### config.mk
export PLATFORM = ihp-sg13g2
export DESIGN_NAME = rca_batch_acc
export DESIGN_NICKNAME = d
export VERILOG_FILES = /design/src/rtl/rca_batch_acc.sv
export SDC_FILE = /design/constraint.sdc
export NUM_CORES = 1
export LEC_CHECK = 0
export BUFFER_PORTS_ARGS = -buffer_cell sg13g2_buf_4
export CORE_AREA = 18 18 81 84
export CTS_CLUSTER_DIAMETER = 120
export DETAILED_ROUTE_END_ITERATION = 8
export DIE_AREA = 0 0 99 102
export GPL_TIMING_DRIVEN = 0
export HOLD_SLACK_MARGIN = 0.12
export SKIP_CTS_REPAIR_TIMING = 1
export SLEW_MARGIN = 5
export SYNTH_ARGS = -nofsm -noshare
export SYNTH_HDL_FRONTEND = slang
export SYNTH_SLANG_ARGS = --single-unit
### constraint.sdc
create_clock -name clk -period 2.9 [get_ports clk]
set_input_delay 0 -clock clk [delete_from_list [all_inputs] [get_ports clk]]
set_output_delay 0 -clock clk [all_outputs]
set_load 0.01 [all_outputs]
### src/rtl/rca_batch_acc.sv
// rca_batch_acc: batch accumulator wrapped around an N-bit ripple-carry adder.
// It sums LEN operands per batch and returns the result through a valid/ready handshake.
// Optional macro RCA_END_AROUND_CARRY_EN enables ones'-complement (end-around carry)
// summing, which adds a FOLD state.

module a_n_rca #(
    parameter int N = 4
) (
    input  logic [N-1:0] a,
    input  logic [N-1:0] b,
    input  logic         c_in,
    output logic [N-1:0] sum,
    output logic         c_out
);
    logic [N:0] c;
    assign c[0] = c_in;
    for (genvar i = 0; i < N; i++) begin : g_fa
        assign sum[i]   = a[i] ^ b[i] ^ c[i];
        assign c[i+1]   = (a[i] & b[i]) | (c[i] & (a[i] ^ b[i]));
    end
    assign c_out = c[N];
endmodule

module rca_batch_acc #(
    parameter int N   = 4,
    parameter int LEN = 4,
    parameter int CW  = 3
) (
    input  logic          clk,
    input  logic          rst_n,
    input  logic          start,
    input  logic          clear,
    input  logic          in_valid,
    output logic          in_ready,
    input  logic [N-1:0]  in_data,
    output logic          out_valid,
    input  logic          out_ready,
    output logic [N-1:0]  out_sum,
    output logic [CW-1:0] out_carries,
    output logic          busy
);
    localparam int BW = (LEN > 1) ? $clog2(LEN) : 1;

`ifdef RCA_END_AROUND_CARRY_EN
    typedef enum logic [1:0] {IDLE = 2'd0, ACC = 2'd1, DONE = 2'd2, FOLD = 2'd3} state_t;
`else
    typedef enum logic [1:0] {IDLE = 2'd0, ACC = 2'd1, DONE = 2'd2} state_t;
`endif

    state_t        state, state_d;
    logic [N-1:0]  acc;
    logic [BW-1:0] beat;
    logic [CW-1:0] carry_cnt;
    logic [N-1:0]  add_b, add_sum;
    logic          add_cin, add_cout;
    logic          xfer, last, restart;

    assign in_ready    = state == ACC;
    assign out_valid   = state == DONE;
    assign busy        = state != IDLE;
    assign out_sum     = acc;
    assign out_carries = carry_cnt;
    assign xfer        = in_valid & in_ready;
    assign last        = beat == BW'(LEN - 1);
    assign restart     = clear | (state == IDLE & start);

`ifdef RCA_END_AROUND_CARRY_EN
    logic cpend;
    logic fold;
    assign fold    = state == FOLD;
    assign add_b   = fold ? '0 : in_data;
    assign add_cin = cpend;
`else
    assign add_b   = in_data;
    assign add_cin = 1'b0;
`endif

    a_n_rca #(.N(N)) u_rca (
        .a     (acc),
        .b     (add_b),
        .c_in  (add_cin),
        .sum   (add_sum),
        .c_out (add_cout)
    );

    // Next-state decode; clear overrides every other condition
    always_comb begin
        state_d = state;
        if (clear)
            state_d = IDLE;
        else
            case (state)
                IDLE:    state_d = start ? ACC : IDLE;
`ifdef RCA_END_AROUND_CARRY_EN
                ACC:     state_d = (xfer && last) ? FOLD : ACC;
                FOLD:    state_d = DONE;
`else
                ACC:     state_d = (xfer && last) ? DONE : ACC;
`endif
                DONE:    state_d = out_ready ? IDLE : DONE;
                default: state_d = IDLE;
            endcase
    end

    // State register
    always_ff @(posedge clk or negedge rst_n)
        if (!rst_n)
            state <= IDLE;
        else
            state <= state_d;

    // Accumulator, beat counter and carry counter; cleared on start or clear
    always_ff @(posedge clk or negedge rst_n)
        if (!rst_n) begin
            acc       <= '0;
            beat      <= '0;
            carry_cnt <= '0;
        end else if (restart) begin
            acc       <= '0;
            beat      <= '0;
            carry_cnt <= '0;
        end else if (xfer) begin
            acc       <= add_sum;
            beat      <= beat + BW'(1);
            carry_cnt <= carry_cnt + CW'(add_cout);
`ifdef RCA_END_AROUND_CARRY_EN
        end else if (fold) begin
            acc       <= add_sum;
            carry_cnt <= carry_cnt + CW'(add_cout);
`endif
        end

`ifdef RCA_END_AROUND_CARRY_EN
    // Pending end-around carry fed back into the next addition
    always_ff @(posedge clk or negedge rst_n)
        if (!rst_n)
            cpend <= 1'b0;
        else if (restart)
            cpend <= 1'b0;
        else if (xfer)
            cpend <= add_cout;
        else if (fold)
            cpend <= 1'b0;
`endif
endmodule

==> results of run 1 <==
==> flip-flops by register name, summed over array words and instances (netlist names) <==
register	flops
beat	2
out_carries	3
out_sum	4
state	2
==> cells by family (layout without fill, tap and decap cells) <==
kind of cell	count (synthesis)	after routing	synth area share
flops	11	11	0.4420
buf+inv	10	39	0.05060
xor+xnor	8	8	0.09524
compound gates	18	18	0.1488
simple gates	35	35	0.2485
mux	1	1	0.01488
==> Yosys cell counts, drive strengths merged, types with 2 or more instances <==
master	count	area [sq um]
xnor2	4	58.06
nor2	13	97.98
a21o	3	38.10
nand3	4	36.29
o21ai	7	63.50
a21oi	6	54.43
dfrbpq	11	538.9
nor2b	2	18.14
nand2	5	36.29
nand4	4	43.55
and2	2	18.14
inv	7	38.10
buf	3	23.59
xor2	4	58.06
==> routing by layer <==
layer | track usage | vias up | wire (um)
Metal3 | 0.05946 | 15 | 1086
Metal1 | - | 346 | -
Metal2 | 0.08745 | 282 | 1231
Metal4 | 0 | 0 | 51
Metal5 | 0 | - | 0
==> worst reg2reg max path, stage delays in order, from the launching register on <==
cell and delay [ns]:
dfrbpq_1 0.23, nor2b_1 0.16, and2_1 0.19, nand3_1 0.14
a21oi_1 0.08, dlygate4sd3_1 0.36
==> area by class of cell <==
| cell class | instances | area (sq um) | share of cell area |
|---|---|---|---|
| inverter | 7 | 38.10 | 0.02368 |
| multi-input combinational | 62 | 618.7 | 0.3844 |
| timing repair buffer | 25 | 357.4 | 0.2221 |
| clock inverter | 1 | 5.443 | 0.003382 |
| clock buffer | 3 | 27.22 | 0.01691 |
| buffer | 3 | 23.59 | 0.01466 |
| sequential | 11 | 538.9 | 0.3348 |
==> worst paths after layout <==
path | startpoint | endpoint | slack (ns)
hold reg to reg | state[1]$_DFF_PN0_ | state[0]$_DFF_PN0_ | 0.31
setup reg to reg | state[0]$_DFF_PN0_ | state[1]$_DFF_PN0_ | 1.62
max in group asynchronous | rst_n | out_sum[1]$_DFFE_PN0P_ | 2.23
hold / removal | in_data[1] | out_sum[1]$_DFFE_PN0P_ | 0.16
setup / recovery | state[0]$_DFF_PN0_ | state[1]$_DFF_PN0_ | 1.62
min in group asynchronous | rst_n | out_carries[2]$_DFFE_PN0P_ | 0.39
==> cell usage in the layout (no fill, tap or decap), types with 5 or more instances in the layout <==
master,count
dfrbpq_1,11
inv_1,8
buf_4,18
o21ai_1,7
nor2_1,12
a21oi_1,6
dlygate4sd3_1,5
nand2_1,5
==> power by group <==
group	internal (mW)	switching, mW
Combinational	0.0184	0.0164
Clock	0.0217	0.0312
Sequential	0.207	0.00270
Total	0.247	0.0503
==> results.md, run 1 <==
* Peak supply drop at 0.001543 V
* FP Rows at 17
* Final Instance Area at 0.001609 sq mm
* Power Total at 297.7 uW
* Max Cap Viol at 0
* Clock transition at path regs at 0.06 ns
* WHS at 0.1594 ns
* Max-fanout violation count at 0
* Cells after Synth at 83
* Worst clock skew at 0.002229 ns
* Clock sink count at 11
* Final worst slack at 1.615 ns
* Placed cell area at 0.001495 sq mm
* Htree depth at 1
* Synth Warn # at 1
* TritonCTS buffer count at 3
* Final setup violation count at 0
* Final setup TNS at 0 ns
* Highest Clock Rate at 778.4 MHz
* Fillers at 270
* N_diodes at 0
* CP Class: reg2reg
* Die Ht at 102 um
* Worst hold stages at 5
* Final std cells w/o fill at 112
* Buf+Inv Stages, Crit Path at 1
* CP Cell Sequence: nor2b_1 > and2_1 > nand3_1 > a21oi_1 > dlygate4sd3_1
* Utilization after layout at 0.4014
* Number of I/O port buffers at 18
* Nets at 123
* CP Data Arrival Time at 1.34 ns
* Post-route DRC at 0
* Tapcell Cnt at 0
* Leak at 155.8 nW
* Worst path depth at 5
* Layout Area Growth over Synthesis at 31.99%
* Gpl congestion at 0.5251
* Seq cells post-synth at 11
* Slowest stage cell, crit path: dlygate4sd3_1
* Initial antenna violation count at 0
* Number of global-route vias before repair at 650
* Root Driver: buf_2
* Slowest stage delay, CP at 0.36 ns
* Unrepaired setup endpoints after global routing: false
* Sequential share of the synthesized area at 0.4420
* Final number of max-transition violations at 0
* Placed instance count at 103
* Post-synth net total at 93
* Endpoints failing hold at 0
* Max transition margin at 0.9121
* Drt wl/cell at 21.15 um
* DIE AREA at 0.01010 sq mm
* Tcrit/Tclk final at 0.4430
* Cell Area, Synth at 0.001219 sq mm
* Synth unique cells at 24
* Via count at 643
* Top_reg_cell synth: dfrbpq_1
* Status: finished, final reports clean
* DRT iter0 DRCs at 37
* Pwr per Cell Area at 185.0 mW/mm^2
* Post-Route WL at 2369 um
* Tightest Pin Transition at 0.2204 ns
* CTS tree: built
* Clock buffer depth at 2
* First-pass GRT wire length at 4032 um
* Core ar. at 0.004010 sq mm
* Dpl hpwl at 1891 um
* Post-route ant nets at 0
* Largest net degree at the start of global routing at 9
* Final worst path period need at 1.285 ns
* Pre-CTS setup slack at 1.713 ns
* Clk Latency, worst-skew pair at 0.16 ns
* I/O pins at 20
* Vias per cell at 5.741
* GR Overflow Total at 0
* Fraction of layout cells with a size suffix above 1 at 0.2054
* Worst EP required at 2.95 ns
* Critical path peak fanout at 5
* HP Class: in2reg
* Worst-case reg-to-reg path depth at 5
* CP endpoint kind: flip-flop
* Cell family with most CP delay: simple AND/OR/NAND/NOR gates
* Die Wd at 99 um
* Initial Util at 0.3041
* CP Launch Type: flip-flop
* Post-Syn Area per Cell at 14.69 sq um
* Gr usage total at 0.03609
* 1st-pass router iterations at 4
No activity file was read; power rests on OpenSTA's default activity.
==> run 2: changes to the inputs <==
- clock period: 2.9 -> 1.3 ns (I/O delays scaled with it)
==> run 2 against run 1 <==
Effect of this change: worst hold slack is essentially flat; via count shrank 0.47%; final cell count is the same; highest routed layer unchanged; final area is the same; critical path type unchanged; core utilization is the same; clock skew shrank 0.0013 ns; wire length shrank 0.30%; combinational power grew 130%; critical path depth is the same; largest power group unchanged.
==> results.md, run 2 (synthesis results as in run 1) <==
* Final worst slack at 0.1257 ns (was 1.615 ns)
* Final worst path period need at 1.174 ns (was 1.285 ns)
* Cell family with most CP delay: compound AO/OA/AOI/OAI gates (was simple AND/OR/NAND/NOR gates)
* Final setup TNS at 0 ns (unchanged)
* 1st-pass router iterations at 4 (unchanged)
* Number of I/O port buffers at 18 (unchanged)
* Largest net degree at the start of global routing at 9 (unchanged)
* Worst clock skew at 0.0009292 ns (was 0.002229 ns)
* Worst-case reg-to-reg path depth at 5 (unchanged)
* Clock buffer depth at 2 (unchanged)
* Endpoints failing hold at 0 (unchanged)
* CP Cell Sequence: nand3_1 > a221oi_1 > o21ai_1 > nor2_2 > mux2_1 (was nor2b_1 > and2_1 > nand3_1 > a21oi_1 > dlygate4sd3_1)
* CP endpoint kind: flip-flop (unchanged)
* Hold EP: out_sum[1]$_DFFE_PN0P_ (unchanged)
* Utilization after layout at 0.4014 (unchanged)
* Internal Power at 553.2 uW (was 247.3 uW)
* Gpl congestion at 0.5251 (unchanged)
* Seq pwr share at 0.702 (was 0.705)
* Switch share at 0.1699 (was 0.1689)
* First-pass GRT wire length at 4032 um (unchanged)
* Pre-CTS setup slack at 0.1133 ns (was 1.713 ns)
* Final Instance Area at 0.001609 sq mm (unchanged)
* DRT iter0 DRCs at 48 (was 37)
* WHS at 0.1590 ns (was 0.1594 ns)
* Root Driver: buf_2 (unchanged)
* Peak supply drop at 0.003441 V (was 0.001543 V)
* Min-delay src: in_data[1] (unchanged)
* Clock transition at path regs at 0.06 ns (about the same)
* Slowest stage delay, CP at 0.27 ns (was 0.36 ns)
* CP Launch Type: flip-flop (unchanged)
* TritonCTS buffer count at 3 (unchanged)
* CP Class: reg2reg (unchanged)
* Clock Power Share at 0.179 (was 0.178)
* Tcrit/Tclk final at 0.9033 (was 0.4430)
* Layout Area Growth over Synthesis at 31.99% (unchanged)
* Vias per cell at 5.714 (was 5.741)
* Reg-to-Reg End: out_carries[2]$_DFFE_PN0P_ (was state[1]$_DFF_PN0_)
* Largest register FFs at 4 (unchanged)
* Htree depth at 1 (unchanged)
* Nets at 123 (unchanged)
* Dpl hpwl at 1891 um (unchanged)
* Worst R2R Start: out_sum[0]$_DFFE_PN0P_ (was state[0]$_DFF_PN0_)
* Final number of max-transition violations at 0 (unchanged)
* Clock sink count at 11 (unchanged)
* N_diodes at 0 (unchanged)
* Initial antenna violation count at 0 (unchanged)
* GR Overflow Total at 0 (unchanged)
* Post-route ant nets at 0 (unchanged)
* Drt wl/cell at 21.09 um (was 21.15 um)
* Number of global-route vias before repair at 650 (unchanged)
* Placed cell area at 0.001495 sq mm (unchanged)
* Status: finished, final reports clean (unchanged)
* Placed instance count at 103 (unchanged)
* Core ar. at 0.004010 sq mm (unchanged)
* Max Cap Viol at 0 (unchanged)
* FP Rows at 17 (unchanged)
* Top Layer Used: Metal4 (unchanged)
* CP Data Arrival Time at 1.23 ns (was 1.34 ns)
* DIE AREA at 0.01010 sq mm (unchanged)
* Highest Clock Rate at 851.6 MHz (was 778.4 MHz)
* Tapcell Cnt at 0 (unchanged)
* Wire length on Metal3 at 1084 um (was 1086 um)
* Gr usage total at 0.03609 (unchanged)
* CTS tree: built (unchanged)
* Die Ht at 102 um (unchanged)
* Via count at 640 (was 643)
* P_sw at 113.3 uW (was 50.28 uW)
* HP Class: in2reg (unchanged)
* Post-Route WL at 2362 um (was 2369 um)
* Most common cell after layout, fill and taps aside: buf_4 (unchanged)
* Combinational share of power at 0.119 (was 0.117)
* Slowest stage cell, crit path: dfrbpq_1 (was dlygate4sd3_1)
* Detailed-routing wirelength on Metal2 at 1230 um (was 1231 um)
* Die Wd at 99 um (unchanged)
* Worst EP required at 1.36 ns (was 2.95 ns)
* WL Metal4 at 47 um (was 51 um)
* Fraction of layout cells with a size suffix above 1 at 0.2054 (unchanged)
* Initial Util at 0.3041 (unchanged)
* Tightest Pin Transition at 0.2204 ns (about the same)
* Final std cells w/o fill at 112 (unchanged)
* Post-route DRC at 0 (unchanged)
* Leak at 155.8 nW (about the same)
* Critical path peak fanout at 7 (was 5)
* Unrepaired setup endpoints after global routing: false (unchanged)
* I/O pins at 20 (unchanged)
* Power Total at 666.6 uW (was 297.7 uW)
* Final setup violation count at 0 (unchanged)
* Pwr per Cell Area at 414.2 mW/mm^2 (was 185.0 mW/mm^2)
* R2r setup slk at 0.13 ns (was 1.62 ns)
* Max transition margin at 0.9121 (about the same)
* Buf+Inv Stages, Crit Path at 0 (was 1)
* Max-fanout violation count at 0 (unchanged)
* Clk Latency, worst-skew pair at 0.16 ns (about the same)
* Worst hold stages at 5 (unchanged)
* Most frequent cells in the layout: buf_4 (18), nor2_1 (12), dfrbpq_1 (11), inv_1 (8), o21ai_1 (7) (unchanged)
-- run 2: cell counts in the layout (fill, tap and decap cells not counted) --
Identical to the previous run, type by type.
-- run 2: power by group through the flow --
stage          registers (mW)  clock network, mW  logic, mW
5_1_grt                 0.467              0.138     0.0883
6_report                0.468              0.119     0.0794
2_1_floorplan           0.476                  0     0.0308
3_5_place_dp            0.477                  0     0.0699
4_1_cts                 0.468              0.123     0.0703
3_3_place_gp            0.477                  0     0.0672
-- run 2: how the worst max path moves through the flow --
stage | from | slack (ns) | to | depth (start not counted)
after detailed placement | out_sum[0]$_DFFE_PN0P_ | 0.11 | out_carries[2]$_DFFE_PN0P_ | 5
after global routing | out_sum[0]$_DFFE_PN0P_ | 0.0004 | out_carries[2]$_DFFE_PN0P_ | 5
after global placement | out_sum[0]$_DFFE_PN0P_ | 0.14 | out_carries[2]$_DFFE_PN0P_ | 5
after floorplan | out_sum[0]$_DFFE_PN0P_ | 0.24 | out_carries[2]$_DFFE_PN0P_ | 5
after CTS | out_sum[0]$_DFFE_PN0P_ | 0.1 | out_carries[2]$_DFFE_PN0P_ | 5
final | out_sum[0]$_DFFE_PN0P_ | 0.13 | out_carries[2]$_DFFE_PN0P_ | 5
-- run 2: area by class of cell --
cell class / count / area [sq um]
buffer: 3 / 23.59
clock buffer: 3 / 27.22
clock inverter: 1 / 5.443
fill: 271 / 2400
inverter: 7 / 38.10
multi-input combinational: 62 / 618.7
sequential: 11 / 538.9
timing repair buffer: 25 / 357.4
-- run 2: metal layers --
metal	track usage	vias up
Metal1	-	346
Metal2	0.08745	281
Metal3	0.05946	13
Metal4	0	0
Metal5	0	-
-- run 2: worst min-delay path: cells and delay by family --
family / cells / cell delay, ns
AND/OR/NAND/NOR: 2 / 0.08
buffers and inverters: 1 / 0.07
XOR/XNOR: 2 / 0.15
